### src/rtl/uart_pkg.sv
// Shared UART package: default baud-generator geometry and divisor type.
package uart_pkg;

  localparam int OVS_DEFAULT    = 16;
  localparam int DIV_W_DEFAULT  = 16;
  localparam int FRAC_W_DEFAULT = 4;

  typedef logic [DIV_W_DEFAULT-1:0] baud_div_t;

endpackage

### src/rtl/uart_mod_counter.sv
// Modulo counter: counts 0..term while enabled, wraps to 0 on reaching term.
module uart_mod_counter #(
  parameter int WIDTH = 4
) (
  input  logic             clk,
  input  logic             reset_n,
  input  logic             en,
  input  logic             clr,
  input  logic [WIDTH-1:0] term,
  output logic [WIDTH-1:0] cnt,
  output logic             wrap
);

  logic [WIDTH-1:0] cnt_q;
  logic [WIDTH-1:0] cnt_d;

  // >= so a term lowered below the count wraps instead of stalling
  assign wrap = en & ~clr & (cnt_q >= term);
  assign cnt  = cnt_q;

  always_comb begin
    cnt_d = cnt_q;
    if (clr) begin
      cnt_d = '0;
    end else if (en) begin
      cnt_d = wrap ? '0 : cnt_q + WIDTH'(1);
    end
  end

  always_ff @(posedge clk or negedge reset_n) begin
    if (!reset_n) begin
      cnt_q <= '0;
    end else begin
      cnt_q <= cnt_d;
    end
  end

endmodule

### src/rtl/uart_baud_gen.sv
// Baud tick generator: prescaler -> oversample tick -> bit-centre/boundary strobes.
// Fractional divisor enabled with `define UART_BAUD_GEN_FRAC_EN.
module uart_baud_gen
  import uart_pkg::*;
#(
  parameter int DIV_W  = DIV_W_DEFAULT,
  parameter int OVS    = OVS_DEFAULT,
  parameter int FRAC_W = FRAC_W_DEFAULT
) (
  input  logic                   clk,
  input  logic                   reset_n,
  input  logic                   en,
  input  logic                   sync_clr,
  input  logic [DIV_W-1:0]       div_int,
  input  logic [FRAC_W-1:0]      div_frac,
  output logic                   os_tick,
  output logic                   mid_tick,
  output logic                   bit_tick,
  output logic [$clog2(OVS)-1:0] os_cnt
);

  localparam int OW = $clog2(OVS);
  localparam logic [OW-1:0] OS_LAST = OW'(OVS - 1);
  localparam logic [OW-1:0] OS_MID  = OW'(OVS / 2 - 1);

  logic             run;
  logic             ext;
  logic [DIV_W-1:0] pre_term;
  logic [DIV_W-1:0] pre_cnt;
  logic             pre_wrap;
  logic             os_wrap;
  logic             os_tick_q;
  logic             mid_tick_q;
  logic             bit_tick_q;

  assign run      = en & (div_int != '0);
  assign pre_term = div_int - DIV_W'(1) + DIV_W'(ext);

  uart_mod_counter #(.WIDTH(DIV_W)) u_pre (
    .clk     (clk),
    .reset_n (reset_n),
    .en      (run),
    .clr     (sync_clr),
    .term    (pre_term),
    .cnt     (pre_cnt),
    .wrap    (pre_wrap)
  );

  uart_mod_counter #(.WIDTH(OW)) u_os (
    .clk     (clk),
    .reset_n (reset_n),
    .en      (pre_wrap),
    .clr     (sync_clr),
    .term    (OS_LAST),
    .cnt     (os_cnt),
    .wrap    (os_wrap)
  );

  always_ff @(posedge clk or negedge reset_n) begin
    if (!reset_n) begin
      os_tick_q  <= 1'b0;
      mid_tick_q <= 1'b0;
      bit_tick_q <= 1'b0;
    end else if (sync_clr) begin
      os_tick_q  <= 1'b0;
      mid_tick_q <= 1'b0;
      bit_tick_q <= 1'b0;
    end else begin
      os_tick_q  <= pre_wrap;
      mid_tick_q <= pre_wrap & (os_cnt == OS_MID);
      bit_tick_q <= os_wrap;
    end
  end

  assign os_tick  = os_tick_q;
  assign mid_tick = mid_tick_q;
  assign bit_tick = bit_tick_q;

`ifdef UART_BAUD_GEN_FRAC_EN
  logic [FRAC_W-1:0] frac_q;
  logic              ext_q;
  logic [FRAC_W:0]   frac_sum;

  // carry out stretches the next prescaler period by one clk
  assign frac_sum = {1'b0, frac_q} + {1'b0, div_frac};

  always_ff @(posedge clk or negedge reset_n) begin
    if (!reset_n) begin
      frac_q <= '0;
      ext_q  <= 1'b0;
    end else if (sync_clr) begin
      frac_q <= '0;
      ext_q  <= 1'b0;
    end else if (pre_wrap) begin
      {ext_q, frac_q} <= frac_sum;
    end
  end

  assign ext = ext_q;

  logic unused_ok;
  assign unused_ok = ^pre_cnt;
`else
  assign ext = 1'b0;

  logic unused_ok;
  assign unused_ok = ^{pre_cnt, div_frac};
`endif

endmodule

### config.mk
export PLATFORM = asap7
export DESIGN_NAME = uart_baud_gen
export DESIGN_NICKNAME = d
export VERILOG_FILES = /design/src/rtl/uart_pkg.sv /design/src/rtl/uart_mod_counter.sv /design/src/rtl/uart_baud_gen.sv
export SDC_FILE = /design/constraint.sdc
export NUM_CORES = 1
export LEC_CHECK = 0
export ABC_CLOCK_PERIOD_IN_PS = 400
export BUFFER_PORTS_ARGS = -buffer_cell BUFx2_ASAP7_75t_R
export CORE_MARGIN = 0.75
export CORE_UTILIZATION = 53
export CORNER = TC
export DETAILED_ROUTE_END_ITERATION = 10
export PLACE_DENSITY = 0.84
export REMOVE_ABC_BUFFERS = 1
export SYNTH_ARGS = -nofsm -noshare
export SYNTH_HDL_FRONTEND = slang
export SYNTH_SLANG_ARGS = --single-unit
### constraint.sdc
# times in ps, capacitances in fF
create_clock -name clk -period 400 [get_ports clk]
set_input_delay 60 -clock clk [delete_from_list [all_inputs] [get_ports clk]]
set_output_delay 60 -clock clk [all_outputs]
set_load 5 [all_outputs]
# After elaboration in Yosys (flattened, before gate mapping)

Index checks and enable logic that the tools add are counted.

Multiplexer cells: 9
$add $sub $neg: 3
Reductions and logical operators: 3
Order comparisons: 2
Equal/unequal tests: 1
Bitwise operators: 7

Operators by type and width:

| cell                                                                  | number |
|---|---|
| 16-bit two-way mux                                                    | 3 |
| 16-bit by 1-bit adder with 16-bit output (second input constant)      | 1 |
| 16-bit greater-or-equal comparator                                    | 1 |
| 16-bit nonzero test                                                   | 1 |
| 16-bit by 1-bit subtractor with 16-bit output (second input constant) | 1 |
| 4-bit two-way mux                                                     | 3 |
| 1-bit AND                                                             | 6 |
| 4-bit by 1-bit adder with 4-bit output (second input constant)        | 1 |
| 4-bit by 3-bit == test with 1-bit output (second input constant)      | 1 |
| 4-bit greater-or-equal comparator (second input constant)             | 1 |
| 2-bit nonzero test                                                    | 2 |
| 1-bit two-way mux                                                     | 3 |
| 1-bit inverter                                                        | 1 |

Flip-flop bits (word level): 23
Output and inout port bits: 7

# Depth between registers and ports, before layout

Gate-level depths: netlist (run 1).

Word-level depth: 9
Depth in mapped cells: 11
Gate-level depth less buffers: 9

# By module

From an unflattened synthesis (run 1), not the netlist that was laid out.

Cell total of the unflattened synthesis: 227
Area, all modules: 29.437 µm²

By module, submodules not included:

| module                    | area each (µm²) | cells an instance | sequential area each (µm²) | times used |
|---|---|---|---|---|
| uart_mod_counter at u_pre | 19.435          | 148               | 6.065                      | 1 |
| uart_baud_gen             | 5.759           | 46                | 1.137                      | 1 |
| uart_mod_counter at u_os  | 4.243           | 33                | 1.516                      | 1 |

# Worst setup path before layout (run 1)

OpenSTA, ideal clock, no wires.

Kind: input-to-reg
Start: in div_int[10]
End: reg u_pre.cnt_q[4], in the netlist u_pre.cnt[4]
Library setup time: 8.3 ps
Slack: -23.1 ps
Data required time: 391.7 ps
Arrival time: 414.8 ps
Stages: 11
Cell sequence: BUFx4f OR4x2 OR2x6 OR2x6 OR4x1 AO32x1 AOI211x1 AOI221x1 OA21x2 BUFx12f AND3x4

Word-level cells in the longest chain between the ends: 7
Elaborated cells between the ends (all ways): 10
Those cells by class: add/sub: 1; order compare: 1; mux: 3; bitwise: 3; reduce/logical: 2

RTL lines:

| what                                                                                                  | RTL line               | RTL |
|---|---|---|
| start, declared                                                                                       | uart_baud_gen.sv:14    | `input logic [DIV_W-1:0] div_int,` |
| parallel branches: the longest is 7 deep, another holds 16-bit by 1-bit subtractor with 16-bit output | n/a                    |  |
| end signal, assigned                                                                                  | uart_mod_counter.sv:34 | `cnt_q <= cnt_d;` |
| end, declared                                                                                         | uart_mod_counter.sv:14 | `logic [WIDTH-1:0] cnt_q;` |

Several ways; the timed one is not identified. The select of a mux whose other input is x is not followed.
A chain may end at the register's enable or synchronous reset.

# Worst setup path after layout (run 1)

Start: in div_int[4]
End: reg u_pre.cnt_q[6], in the netlist u_pre.cnt[6]

Same word-level chain as after synthesis.

==> metrics.csv, run 1 <==
stage;metric;value;unit
synth;netlist.top_cell.by_area;DFFASRHQNx1;
grt;globalRouteOverflowTotal;0;
power;ir_worst_vdd;1.35;mV
placement;placed_area;36.7;um^2
critical_path;critPathMaxFanout;9;
grt;track_usage;8.34;%
worst_hold_path;hold_path_class;input port to async pin;
critical_path;cp.required;449;ps
grt;grt_pass1_wl;891;um
cts;holdBufCountCts;0;
routing;via_count;2313;
floorplan;start_util;54.8;%
placement;io_buffers;26;
routing;drtAntennaViolNets;0;
final_layout;layout_commonest_cell;BUFx3;
timing;hold_viol;0;
floorplan;rows;27;
synth;synth-seq-cells;23;
grt;grt_pass1_vias;2163;
final_layout;nNetsFinal;324;
critical_path;critical_path_class;input port to register;
routing;finalWirelength;515;um
floorplan;die_x;9.02;um
final_layout;postLayoutCoreUtil;67.7;%
timing;period_needed;384;ps
timing;max_slew_margin;68.4;%
critical_path;cp.arrival;432;ps
timing;clock.fmax;2610;MHz
synth;syn_area_per_cell;0.136;um^2
synth;yosysSeqAreaShare;29.1;%
cts;insertion_delay;49;ps
cts;cts_sinks;23;
routing;drtIter0Drc;53;
final_layout;final_cell_mix;BUFx3, BUFx2, DFFASRHQNx1, TIEHIx1;
floorplan;die_h;9.02;um
synth;ys_warn_count;1;
timing;skew;4.72;ps
routing;firstDrtPassIters;4;
synth;netlist-cell-type-count;42;
floorplan;fp.dieArea;81.4;um^2
final_layout;instances_no_fill;353;
run_status;status;finished clean;
floorplan;io_pins;31;
synth;netlist_instances;221;
cts;root_buffer;BUFx2;
timing;finalCritPeriodShare;95.9;%
timing;final_max_slew_viol_count;0;
routing;avgRoutedWirePerCell;1.46;um
routing;drc;0;
grt;grt_max_degree;24;
placement;dp_cells;349;
placement;place_congestion;0.569;
cts;cts_made_buffers;3;
cts;cts_buffer_depth;2;
final_layout;drive_gt1_share;44.5;%
routing;vias_per_cell;6.55;
critical_path;start_kind;input port;
critical_path;worstSetupEndpointType;register;
job;cap_violations;0;
synth;yosys-top-cells-area;DFFASRHQNx1, OR3x1, XNOR2x2;
cts;cts_setup_buffers;0;
timing;setup_violations;0;
cts;htreeDepth;1;
cts;cts_tree;built;
final_layout;syn_to_final_growth;23.4;%
power;power_density;2790;mW/mm^2
floorplan;core_area;54.7;um^2
timing;setup_tns;0;ps
timing;rsz0062_at_grt;no;
final_layout;num_antenna_cells;0;
timing;tightestPinTransition;101;ps
synth;synth_area;30.0;um^2
synth;yosys.area.top_type_share;29.1;%
cts;cts_resized;0;
placement;dp_hpwl;422;um
final_layout;fin_area;37.0;um^2
cts;path_clk_slew;39;ps
power;p_leak;31.1;nW
==> layout make-up <==
type                       count  area, um^2
clock buffer                   4       0.292
inverter                      19       0.831
fill                         288        17.7
timing repair buffer          62        5.22
tie                           23        1.01
tap                           54        1.57
multi-input combinational    168        19.4
sequential                    23        8.72
==> where the power goes <==
part | switching (W) | total (W) | internal, W
clock | 0.0000208 | 0.0000310 | 0.0000102
sequential | 0.000000966 | 0.0000389 | 0.0000379
combinational | 0.0000161 | 0.0000333 | 0.0000172
total | 0.0000379 | 0.000103 | 0.0000653
==> final timing paths <==
| check | end | cells past startpoint | slack, ps | startpoint |
|---|---|---|---|---|
| setup / recovery | u_pre.cnt[6] | 11 | 16 | div_int[4] |
| hold / removal | u_pre.cnt[12] | 1 | 17 | reset_n |
| setup reg to reg | u_os.cnt[1] | 10 | 23 | u_pre.cnt[1] |
| hold reg to reg | mid_tick | 1 | 69 | u_os.cnt[3] |
| max in group asynchronous | u_os.cnt[1] | 1 | 356 | reset_n |
| min in group clk | bit_tick | 3 | 38 | sync_clr |
==> critical path: stages <==
cell and delay [ps]:
BUFx2 16, OR5x2 72, BUFx3 32, OR3x2 41, XOR2x2 30, OR4x1 39
AOI211x1 20, AOI221x1 27, OA21x2 40, BUFx6f 25, AND3x4 24
==> metal layers <==
| metal | vias up | track usage, % | wire (um) |
|---|---|---|---|
| M1 | 926 | - | - |
| M3 | 128 | 18.9 | 283 |
| M7 | - | 0 | 0 |
| M6 | 0 | 0 | 0 |
| M4 | 22 | 2.19 | 48 |
| M5 | 0 | 0.765 | 7 |
| M2 | 1237 | 18.2 | 176 |
==> registers in the layout (all words and copies together), names as in the netlist <==
signal,flops
mid_tick,1
os_tick,1
u_pre.cnt,16
u_os.cnt,4
bit_tick,1
==> cell usage after synthesis <==
master       instances
OR2x6                2
AO21x1              13
NAND2x1             13
BUFx12f              1
XNOR2x1              1
AND2x4               4
AOI211x1             2
OAI21x1             11
AND3x1              14
BUFx4f               1
INVx1               19
AND4x1               1
OA211x2             10
AOI221x1             2
AOI21x1              1
NOR3x1               1
OR5x1                2
TIEHIx1              1
AO222x2              1
OR2x2               10
AO221x1              3
AO211x2              1
NOR2x1               5
OA21x2               6
XOR2x2               4
BUFx2                7
AO32x1               1
OR3x2                1
XNOR2x2             10
AO31x2               2
OR4x2                1
MAJx2                1
AO21x2               1
AND2x2               6
DFFASRHQNx1         23
OR4x1                9
BUFx6f               1
OAI22x1              2
AND3x4               6
OR3x1               19
AOI22x1              1
OR5x2                1
==> stage by stage <==
stage          hold WS, ps  setup WS (ps)  power (W)
6_report              17.3           16.3   0.000103
3_5_place_dp          72.8          -38.2  0.0000735
5_1_grt               19.7           7.39   0.000107
3_3_place_gp          72.0          -37.2  0.0000730
2_1_floorplan         38.8          -57.6  0.0000582
4_1_cts               20.0           17.8   0.000103
==> cell families (layout without fill, tap and decap cells) <==
logic type | Yosys count | after routing | share of synthesized area [%]
AND/OR/NAND/NOR | 95 | 95 | 32.6
AO/OA/AOI/OAI | 57 | 57 | 23.5
buffers and inverters | 29 | 85 | 6.22
flip-flops | 23 | 23 | 29.1
XOR/XNOR | 15 | 15 | 8.07
adder cells (fa/ha/maj) | 1 | 1 | 0.437
other | 1 | 23 | 0.146
No activity file was read; power rests on OpenSTA's default activity.
==> inputs of run 2 (changes only) <==
--- a/config.mk
+++ b/config.mk
@@ -7,6 +7,7 @@
 export LEC_CHECK = 0
 export ABC_CLOCK_PERIOD_IN_PS = 400
 export BUFFER_PORTS_ARGS = -buffer_cell BUFx2_ASAP7_75t_R
+export CAP_MARGIN = 20
 export CORE_MARGIN = 0.75
 export CORE_UTILIZATION = 53
 export CORNER = TC
==> constraint.sdc (replaced) <==
# times in ps, capacitances in fF
create_clock -name clk -period 400 [get_ports clk]
set_input_delay 40 -clock clk [delete_from_list [all_inputs] [get_ports clk]]
set_output_delay 40 -clock clk [all_outputs]
set_load 5 [all_outputs]
==> run 2 against run 1 <==
  * Sequential share of layout area is 0.59 points higher
  * Clock power grew 28%
  * Global-route usage down 0.42 points
  * Design area shrank 2.4%
  * Via count fell by 3.1%
  * Clock skew down 0.25 ps
  * Maximum frequency fell by 0.24%
  * Combinational power fell by 8.7%
  * Critical path type is now register to register
==> metrics.csv, run 2 (synthesized netlist as in run 1, its figures left out) <==
stage;metric;value;unit
run_status;status;finished clean;
grt;grt_pass1_wl;846;um
floorplan;start_util;54.8;%
final_layout;syn_to_final_growth;20.4;%
routing;drc;0;
critical_path;slowest_delay;88;ps
placement;place_congestion;0.567;
final_layout;largest_register_ffs;16;
cts;cts_resized;0;
final_layout;fin_area;36.1;um^2
timing;finalCritPeriodShare;96.1;%
floorplan;io_pins;31;
final_layout;drive_gt1_share;42.4;%
final_layout;nNetsFinal;313;
routing;drtAntennaViolNets;0;
critical_path;slowest_stage;DFFASRHQNx1;
timing;rsz0062_at_grt;no;
floorplan;fp.dieArea;81.4;um^2
power;ir_worst_vdd;1.46;mV
power;fin_total_pwr;0.000109;W
placement;placed_area;35.6;um^2
timing;final_max_slew_viol_count;0;
final_layout;n_fill_cell;291;
cts;cts_sinks;23;
floorplan;core_area;54.7;um^2
timing;tightestPinTransition;99.4;ps
routing;finalWirelength;503;um
cts;cts_tree;built;
final_layout;instances_no_fill;342;
floorplan;die_x;9.02;um
cts;cts_made_buffers;3;
final_layout;num_antenna_cells;0;
critical_path;path_common_cell;OA211x2;
timing;max_slew_margin;68.9;%
power;power_density;3030;mW/mm^2
critical_path;cp.required;450;ps
grt;grt_pass1_vias;2054;
final_layout;postLayoutCoreUtil;66.0;%
cts;cts_buffer_depth;2;
routing;avgRoutedWirePerCell;1.47;um
floorplan;rows;27;
final_layout;layout_commonest_cell;BUFx2;
critical_path;worstSetupEndpointType;register;
critical_path;critPathMaxFanout;9;
cts;insertion_delay;50;ps
grt;grt_max_degree;24;
routing;firstDrtPassIters;2;
grt;globalRouteOverflowTotal;0;
worst_hold_path;hold_path_class;input port to async pin;
final_layout;final_cell_mix;BUFx2, DFFASRHQNx1, TIEHIx1, BUFx3;
job;cap_violations;0;
cts;path_clk_slew;40;ps
timing;hold_viol;0;
placement;dp_hpwl;405;um
routing;drtIter0Drc;73;
power;p_leak;29.8;nW
routing;via_count;2242;
placement;dp_cells;337;
cts;htreeDepth;1;
timing;timing.hold.ws;11.8;ps
critical_path;start_kind;register;
timing;period_needed;385;ps
routing;vias_per_cell;6.56;
timing;clock.fmax;2600;MHz
timing;setup_violations;0;
cts;root_buffer;BUFx2;
critical_path;cp.arrival;434;ps
grt;track_usage;7.92;%
critical_path;critical_path.cell_chain;OR3x1 > AO221x1 > OA211x2 > AO21x1 > OA211x2 > OAI21x1 > AOI221x1 > OA21x2 > BUFx6f > AND3x4;
floorplan;die_h;9.02;um
critical_path;critical_path_class;register to register;
timing;skew;4.47;ps
placement;io_buffers;26;
[run 2: cell types whose count changed in the layout (fill, tap and decap cells not counted)]
cell,previous run,this run
BUFx3,33,22
BUFx10,0,1
BUFx6f,3,2
[run 2: metrics by stage]
step,worst slack (ps),setup TNS (ps)
floorplan,-37.6,-297
global placement,-10.2,-108
detailed placement,-12.9,-165
CTS,15.4,0
global route,2.16,0
finish,15.4,0
[run 2: layout make-up]
class / count / area, um^2 / share of cell area (%)
Sequential cell: 23 / 8.72 / 24.1
Multi-Input combinational cell: 168 / 19.4 / 53.7
Timing Repair Buffer: 51 / 4.18 / 11.6
Tap cell: 54 / 1.57 / 4.36
Tie cell: 23 / 1.01 / 2.79
Clock buffer: 4 / 0.423 / 1.17
Inverter: 19 / 0.831 / 2.30
[run 2: path summary, 6_finish.rpt]
path | end | start | cells past startpoint | slack, ps
min in group clk | bit_tick | sync_clr | 3 | 16
max in group asynchronous | u_os.cnt[1] | reset_n | 2 | 361
setup reg to reg | u_pre.cnt[4] | u_pre.cnt[0] | 10 | 15
hold / removal | u_pre.cnt[13] | reset_n | 2 | 12
setup / recovery | u_pre.cnt[4] | u_pre.cnt[0] | 10 | 15
hold reg to reg | mid_tick | u_os.cnt[3] | 1 | 71
[run 2: timing repair]
action / CTS / global route
endpoints found under the hold margin: 17 / 0
hold buffers: 1 / 0
setup buffers: 0 / 0
[run 2: worst max-delay path: cells and delay by family, from the launching register on]
family	cells	cell delay, ps
AO/OA/AOI/OAI	7	205
flip-flops	1	88
AND/OR/NAND/NOR	2	63
buffers and inverters	1	25
[run 2: layer usage]
layer	wire [um]	share of wire (%)	track usage, %
M3	272	54	18.1
M6	0	0	0
M2	191	38	17.4
M5	6	1.2	0.546
M7	0	0	0
M4	33	6.6	1.83
[run 2: report_power, final]
part	switching (W)	internal, W	leakage [nW]	total, W
combinational	0.0000153	0.0000151	26.0	0.0000304
sequential	0.00000121	0.0000379	3.25	0.0000391
clock	0.0000215	0.0000182	0.512	0.0000397
==> inputs of run 3 (changes only) <==
--- a/config.mk
+++ b/config.mk
@@ -5,14 +5,13 @@
 export SDC_FILE = /design/constraint.sdc
 export NUM_CORES = 1
 export LEC_CHECK = 0
-export ABC_CLOCK_PERIOD_IN_PS = 400
+export ABC_CLOCK_PERIOD_IN_PS = 480
 export BUFFER_PORTS_ARGS = -buffer_cell BUFx2_ASAP7_75t_R
-export CAP_MARGIN = 20
 export CORE_MARGIN = 0.75
-export CORE_UTILIZATION = 53
+export CORE_UTILIZATION = 61
 export CORNER = TC
 export DETAILED_ROUTE_END_ITERATION = 10
-export PLACE_DENSITY = 0.84
+export PLACE_DENSITY = 0.9
 export REMOVE_ABC_BUFFERS = 1
 export SYNTH_ARGS = -nofsm -noshare
 export SYNTH_HDL_FRONTEND = slang
==> constraint.sdc (replaced) <==
# times in ps, capacitances in fF
create_clock -name clk -period 480 [get_ports clk]
set_input_delay 48 -clock clk [delete_from_list [all_inputs] [get_ports clk]]
set_output_delay 48 -clock clk [all_outputs]
set_load 5 [all_outputs]
==> run 3 against run 2 <==
  * Flip-flop and latch count stayed put
  * Clock-buffer cell count unchanged
  * Global-route usage grew 1.1 points
  * Non-clock buffer count fell by 22
  * First-iteration DRC count decreased by 42%
  * Wire length shrank 0.99%
  * Register-to-register slack improved by 67 ps
  * Final cell count down 7.6%
==> metrics.csv, run 3 (synthesized netlist as in run 1, its figures left out) <==
stage;metric;value;unit
run_status;status;finished clean;
power;p_sw;0.0000307;W
timing;period_needed;402;ps
cts;cts_setup_buffers;0;
cts;cts_buffer_depth;2;
floorplan;fp.dieArea;72.5;um^2
timing;timing.hold.ws;3.39;ps
timing;skew;5.04;ps
timing;rsz0062_at_grt;no;
cts;root_buffer;BUFx2;
cts;cts_resized;0;
final_layout;largest_register_ffs;16;
timing;tightestPinTransition;102;ps
timing;finalCritPeriodShare;83.7;%
power;p_int;0.0000575;W
final_layout;final_cell_mix;BUFx2, DFFASRHQNx1, TIEHIx1, INVx1, OR3x1;
placement;place_congestion;0.568;
grt;grt_max_degree;24;
grt;grt_pass1_vias;2021;
floorplan;core_area;47.0;um^2
routing;avgRoutedWirePerCell;1.58;um
power;p_leak;26.3;nW
timing;clock.fmax;2490;MHz
critical_path;path_common_cell;OR2x6;
job;cap_violations;0;
power;p_comb_share;26.2;%
timing;setup_tns;0;ps
floorplan;rows;25;
floorplan;start_util;63.8;%
power;pwr-share-clk;36.9;%
routing;finalWirelength;498;um
final_layout;final-seq-area;8.72;um^2
critical_path;cp_num_buf_inv;1;
timing;max_slew_margin;68.2;%
critical_path;cp.arrival;447;ps
timing;hold_viol;0;
cts;path_clk_slew;40;ps
final_layout;drive_gt1_share;37.6;%
floorplan;die_x;8.51;um
critical_path;critPathMaxFanout;12;
cts;htreeDepth;1;
timing;setup_violations;0;
grt;track_usage;9.04;%
final_layout;layout_commonest_cell;BUFx2;
final_layout;num_antenna_cells;0;
critical_path;critical_path.cell_chain;BUFx2 > OR5x2 > OR2x6 > OR2x6 > OR4x1 > AO32x1 > AOI211x1 > AOI221x1 > OA21x2 > OA211x2;
critical_path;worstSetupEndpointType;register;
power;ir_worst_vdd;1.18;mV
final_layout;n_fill_cell;253;
placement;dp_hpwl;381;um
timing;final_max_slew_viol_count;0;
cts;cts_made_buffers;3;
grt;globalRouteOverflowTotal;0;
placement;dp_cells;312;
critical_path;slowest_delay;77;ps
final_layout;multiInputGateArea;19.4;um^2
critical_path;critical_path_class;input port to register;
critical_path;crit_family;simple AND/OR/NAND/NOR gates;
floorplan;die_h;8.51;um
routing;drtAntennaViolNets;0;
final_layout;syn_to_final_growth;13.4;%
power;fin_total_pwr;0.0000882;W
cts;cts_tree;built;
routing;via_count;2224;
critical_path;cp.required;525;ps
power;sw_frac_of_total;34.8;%
critical_path;start_kind;input port;
worst_hold_path;hold_path_class;input port to async pin;
routing;drc;0;
routing;vias_per_cell;7.04;
routing;drtIter0Drc;42;
grt;grt_pass1_wl;836;um
floorplan;io_pins;31;
cts;holdBufCountCts;0;
final_layout;instances_no_fill;316;
final_layout;postLayoutCoreUtil;72.4;%
power;power_density;2590;mW/mm^2
routing;firstDrtPassIters;4;
final_layout;nNetsFinal;291;
cts;insertion_delay;49;ps
critical_path;slowest_stage;OR5x2;
placement;io_buffers;26;
power;power_frac_seq;36.9;%
cts;cts_sinks;23;
run 3: changes by cell type in the layout (fill, tap and decap cells not counted):
cell and delta:
BUFx6f -1, BUFx3 -20, BUFx2 -1
run 3: worst paths after layout:
check	cells past startpoint	end	startpoint	slack [ps]
setup / recovery	10	u_pre.cnt[2]	div_int[2]	78
hold / removal	1	mid_tick	reset_n	3
setup reg to reg	9	u_pre.cnt[15]	u_pre.cnt[8]	82
hold reg to reg	1	mid_tick	u_os.cnt[3]	69
max in group asynchronous	1	u_pre.cnt[2]	reset_n	448
min in group clk	3	mid_tick	sync_clr	24
run 3: power groups by stage:
stage | Combinational [W] | Sequential [W] | Clock [W]
floorplan | 0.0000148 | 0.0000337 | 0
global placement | 0.0000227 | 0.0000338 | 0
detailed placement | 0.0000229 | 0.0000338 | 0
CTS | 0.0000231 | 0.0000326 | 0.0000328
global route | 0.0000243 | 0.0000326 | 0.0000349
finish | 0.0000231 | 0.0000326 | 0.0000326
run 3: area by class of cell:
type / instances / area share [%]
Multi-Input combinational cell: 168 / 56.9
Tap cell: 50 / 4.28
Sequential cell: 23 / 25.6
Tie cell: 23 / 2.96
Inverter: 19 / 2.44
Clock buffer: 4 / 1.24
Timing Repair Buffer: 29 / 6.51
run 3: stage by stage:
stage / setup slack, ps / area, um^2
detailed placement: 28.7 / 33.6
finish: 78.3 / 34.0
CTS: 81.8 / 34.0
floorplan: 34.4 / 29.9
global placement: 27.4 / 33.6
global route: 72.4 / 34.0
run 3: per-layer routing:
metal / global-route usage, % / routed length, um / vias up
M1: - / - / 860
M2: 20.0 / 168 / 1201
M3: 19.6 / 266 / 137
M4: 2.27 / 46 / 26
M5: 1.57 / 16 / 0
M6: 0 / 0 / 0
M7: 0 / 0 / -
